[config.mk]
export PLATFORM = ihp-sg13g2
export DESIGN_NAME = ttl_bcd_display_scanner
export DESIGN_NICKNAME = d
export VERILOG_FILES = /design/src/rtl/ttl_bcd_display_scanner.sv
export SDC_FILE = /design/constraint.sdc
export NUM_CORES = 1
export LEC_CHECK = 0
export BUFFER_PORTS_ARGS = -buffer_cell sg13g2_buf_2
export CORE_MARGIN = 20
export CORE_UTILIZATION = 40
export DETAILED_ROUTE_END_ITERATION = 12
export PLACE_DENSITY_LB_ADDON = 0.12
export REMOVE_ABC_BUFFERS = 1
export SLEW_MARGIN = 20
export SYNTH_ARGS = -nofsm -noshare
export SYNTH_HDL_FRONTEND = slang
export SYNTH_SLANG_ARGS = --single-unit
[constraint.sdc]
create_clock -name clk -period 1.3 [get_ports clk]
set_input_delay 0.13 -clock clk [delete_from_list [all_inputs] [get_ports clk]]
set_output_delay 0.13 -clock clk [all_outputs]
set_load 0.02 [all_outputs]
[src/rtl/ttl_bcd_display_scanner.sv]
// Multiplexed 7-segment scanner for a cascaded BCD counter chain.
// Frame snapshot, leading-zero blanking, lamp test, dead time.
module ttl_bcd_display_scanner #(
  parameter int DIGITS   = 4,
  parameter int SCAN_DIV = 1000,
  parameter int BLANK_LZ = 1
) (
  input  logic                  clk,
  input  logic                  MR,
  input  logic [4*DIGITS-1:0]   BCD,
  input  logic [DIGITS-1:0]     DP_in,
  input  logic                  LT_n,
  input  logic                  BL_n,
  output logic [6:0]            SEG,
  output logic                  DP,
  output logic [DIGITS-1:0]     DIG_n,
  output logic                  FRAME
);

  localparam int IW = $clog2(DIGITS);
  localparam int PW = $clog2(SCAN_DIV);

  localparam logic [PW-1:0] P_LAST = PW'(SCAN_DIV - 1);
  localparam logic [IW-1:0] I_LAST = IW'(DIGITS - 1);

  logic [PW-1:0]         pcnt;
  logic [IW-1:0]         idx;
  logic [4*DIGITS-1:0]   fr_bcd;
  logic [DIGITS-1:0]     fr_dp;
  logic                  load_pending;

  logic                  slot_end;
  logic                  frame_end;
  logic                  capture;
  logic [3:0]            cur_bcd;
  logic                  cur_dp;
  logic [DIGITS-1:0]     lz;
  logic                  blank;

  assign slot_end  = (pcnt == P_LAST);
  assign frame_end = slot_end && (idx == I_LAST);
  assign capture   = load_pending || frame_end;

  assign cur_bcd = fr_bcd[{idx, 2'b00} +: 4];
  assign cur_dp  = fr_dp[idx];
  assign blank   = lz[idx];

  // Active-low g..a pattern; error codes show a dash.
  function automatic logic [6:0] seg7(input logic [3:0] v);
    logic [6:0] s;
    unique case (v)
      4'd0:    s = 7'b1000000;
      4'd1:    s = 7'b1111001;
      4'd2:    s = 7'b0100100;
      4'd3:    s = 7'b0110000;
      4'd4:    s = 7'b0011001;
      4'd5:    s = 7'b0010010;
      4'd6:    s = 7'b0000010;
      4'd7:    s = 7'b1111000;
      4'd8:    s = 7'b0000000;
      4'd9:    s = 7'b0010000;
      default: s = 7'b0111111;
    endcase
    return s;
  endfunction

  // Leading-zero mask: walk down from the top digit while
  // every digit so far is zero with no decimal point requested.
  always_comb begin
    logic run;
    lz  = '0;
    run = (BLANK_LZ != 0);
    for (int i = DIGITS - 1; i >= 1; i--) begin
      run   = run && (fr_bcd[4*i +: 4] == 4'd0) && !fr_dp[i];
      lz[i] = run;
    end
  end

  // Prescaler and digit index; idx steps on the last slot clock.
  always_ff @(posedge clk or posedge MR) begin
    if (MR) begin
      pcnt <= '0;
      idx  <= '0;
    end else begin
      if (slot_end) begin
        pcnt <= '0;
        idx  <= (idx == I_LAST) ? '0 : idx + IW'(1);
      end else begin
        pcnt <= pcnt + PW'(1);
      end
    end
  end

  // Frame snapshot on the first edge after reset and at each idx wrap.
  always_ff @(posedge clk or posedge MR) begin
    if (MR) begin
      fr_bcd       <= '0;
      fr_dp        <= '0;
      load_pending <= 1'b1;
    end else if (capture) begin
      fr_bcd       <= BCD;
      fr_dp        <= DP_in;
      load_pending <= 1'b0;
    end
  end

  // Registered digit enables: blanking, then dead cycle, then select.
  always_ff @(posedge clk or posedge MR) begin
    if (MR) begin
      DIG_n <= '1;
    end else if (!BL_n || (pcnt == '0)) begin
      DIG_n <= '1;
    end else begin
      DIG_n <= ~(DIGITS'(1) << idx);
    end
  end

  // Registered segments: lamp test, then blanking, then decode.
  always_ff @(posedge clk or posedge MR) begin
    if (MR) begin
      SEG <= 7'h7F;
      DP  <= 1'b1;
    end else if (!LT_n) begin
      SEG <= 7'h00;
      DP  <= 1'b0;
    end else if (blank) begin
      SEG <= 7'h7F;
      DP  <= 1'b1;
    end else begin
      SEG <= seg7(cur_bcd);
      DP  <= ~cur_dp;
    end
  end

  // One-clock pulse following every snapshot.
  always_ff @(posedge clk or posedge MR) begin
    if (MR) begin
      FRAME <= 1'b0;
    end else begin
      FRAME <= capture;
    end
  end

endmodule

==> results.py <==
metrics = {
    "setup_path": {
        "reg2reg_to": "fr_bcd[11]",
        "r2r_slack_ps": 90,
        "crit_start": "pcnt[2]",
        "worstSetupEndpointType": "flip-flop",
        "crit_required_ps": 1410,
        "reg2reg_depth": 6,
        "slowest_stage": "dfrbpq_1",
        "start_kind": "flip-flop",
        "path_class": "reg -> reg",
        "critical_path_arrival_ps": 1320,
        "rr_startpoint": "pcnt[2]",
        "crit_end": "fr_bcd[11]",
        "crit_fanout": 8,
        "crit_chain": "and3_2 > nand3_1 > nor3_2 > nand2b_2 > buf_8 > mux2_1",
        "slowest_delay_ps": 220,
    },
    "timing": {
        "max_slew_margin": 0.906,
        "tightestPinTransition_ps": 235,
        "max_freq_ghz": 0.826,
        "period_share": 0.931,
        "hold_ws_ps": 81.1,
        "period_minus_slack_ps": 1210,
        "setup_violations": 0,
        "rsz0062_at_grt": "no",
        "hold_violations": 0,
        "drv_fanout": 0,
        "tns_ps": 0,
        "slew_viol_final": 0,
        "clock_skew_ps": 4.90,
    },
    "run": {
        "cap_violations": 0,
    },
    "final_layout": {
        "fill_cells": 542,
        "syn2layout_area_growth_pct": 14.8,
        "layout-drive-gt1-share": 0.211,
        "layout.cells.non_filler": 247,
        "layout_commonest_cell": "dfrbpq_1",
        "final_util": 0.482,
        "n_antenna_cell": 0,
        "finalNetCount": 271,
        "final_cell_mix": "46 x dfrbpq_1, 36 x buf_2, 21 x inv_1, 21 x mux2_1, 19 x buf_1",
    },
    "floorplan": {
        "rows": 25,
        "die_h_um": 139,
        "dieArea_um2": 19300,
        "coreArea_um2": 9300,
        "ios": 37,
        "nWellTaps": 0,
        "dieWidth_um": 139,
        "initial_utilization": 0.420,
    },
    "yosys": {
        "seq_area_frac_synth": 0.577,
        "syn_area_um2": 3900,
        "yosysWarnings": 1,
        "syn_inst": 182,
        "syn_avg_cell_area_um2": 21.4,
        "ys_ff_latch": 46,
        "yosysUniqueCellTypes": 29,
    },
    "place": {
        "io_buffers": 36,
        "routabilityCongestion": 0.516,
        "dp_cells": 236,
        "dp_hpwl_mm": 5.07,
    },
    "cts": {
        "clock_path_buffers": 2,
        "cts_resized": 0,
        "cts_inserted_buffers": 9,
        "insertion_delay_ps": 230,
        "holdBufCountCts": 0,
        "tritoncts": "done",
        "cts_setup_buffers": 0,
        "htree_levels": 3,
        "cts.reportedPaths.clkPinSlew_ps": 50,
        "root_buffer": "buf_4",
        "clock_sinks": 46,
    },
    "global_route": {
        "grt_pass1_vias": 1627,
        "grt_max_degree": 9,
        "grt_pass1_wl_mm": 10.1,
        "grt_use_total": 0.0476,
        "gr-total-overflow": 0,
        "antenna_found_initial": 0,
    },
    "worst_hold_path": {
        "hold_class": "in -> reg",
        "whs_path_depth": 2,
    },
    "detailed_routing": {
        "drc_errors": 0,
        "post_drt_wl_per_cell_um": 25.4,
        "drtPass1Iterations": 4,
        "viasPerCell": 5.91,
        "wl_mm": 6.27,
        "vias": 1459,
        "drtIter0Drc": 45,
        "ant_nets": 0,
    },
    "pwr": {
        "power.density_nw_per_um2": 620,
        "ir_drop_v": 0.00650,
        "power.leakage_nw": 326,
        "power_mw": 2.78,
    },
    "status": {
        "status": "finished, final reports clean",
    },
}
==> metrics by stage <==
stage | worst slack [ps] | cell area [µm²]
global placement | 128 | 4340
detailed placement | 98.6 | 4340
floorplan | 112 | 3780
finish | 89.6 | 4480
global route | 22.5 | 4480
CTS | 80.7 | 4480
==> cells by family (layout without fill, tap and decap cells) <==
kind of cell,after synthesis,count (layout),synth area share
AO/OA/AOI/OAI,23,23,0.0567
other,1,1,0.00186
XOR/XNOR,10,10,0.0372
AND/OR/NAND/NOR,52,52,0.123
buffers and inverters,24,89,0.0576
flip-flops,46,46,0.577
multiplexers,26,26,0.146
==> report_power, final <==
group,switching (mW),internal [mW]
combinational,0.110,0.125
sequential,0.0346,1.96
clock,0.288,0.258
total,0.432,2.35
==> how the worst min path moves through the flow <==
stage	from	to	slack, ps
4_1_cts	LT_n	SEG[3]	80
3_5_place_dp	idx[0]	DIG_n[0]	290
5_1_grt	BCD[14]	fr_bcd[14]	60
3_3_place_gp	idx[0]	DIG_n[2]	280
2_1_floorplan	LT_n	SEG[0]	200
6_report	LT_n	SEG[3]	80
==> per-layer routing <==
metal | up-vias | track usage | routed length (µm)
Metal1 | 798 | - | -
Metal2 | 636 | 0.115 | 3230
Metal3 | 25 | 0.0792 | 2920
Metal4 | 0 | 0 | 126
Metal5 | - | 0 | 0
==> flip-flops by register name, summed over array words and instances, names as in the netlist <==
signal and cells:
fr_bcd 16, pcnt 10, SEG 7, DIG_n 4
fr_dp 4, idx 2, DP 1, FRAME 1
load_pending 1
==> Yosys cell counts (all sizes together) <==
cell type  count  area (µm²)
or2            2        18.1
xor2           4        58.1
tiehi          1        7.26
a21o           3        38.1
xnor2          6        87.1
mux2          21         381
buf            5         122
inv           19         103
o21ai         15         136
nand4          1        10.9
nand2b         6        59.9
nor3           6        61.7
and3           1        12.7
a22oi          1        10.8
nand3          6        54.4
nor2b          2        18.1
nor4           4        43.5
and2           2        18.1
nand2          9        65.3
nor2          10        72.6
dfrbpq        46        2250
and4           1        14.5
or4            2        29.0
mux4           5         191
a21oi          4        36.3
==> area by class of cell <==
class | instances | area [µm²] | area share
tie cells | 1 | 7.26 | 0.00162
clock inverters | 2 | 10.9 | 0.00243
clock buffers | 9 | 131 | 0.0291
multi-input cells | 111 | 1420 | 0.316
flip-flops and latches | 46 | 2250 | 0.503
inverters | 19 | 103 | 0.0231
repair buffers | 59 | 559 | 0.125
==> worst max-delay path: cells and delay by family (launching register included) <==
family / cells / cell delay (ps)
mux: 1 / 160
simple gates: 4 / 590
flops: 1 / 220
buf+inv: 1 / 130
Power figures use the tool's default switching activity.
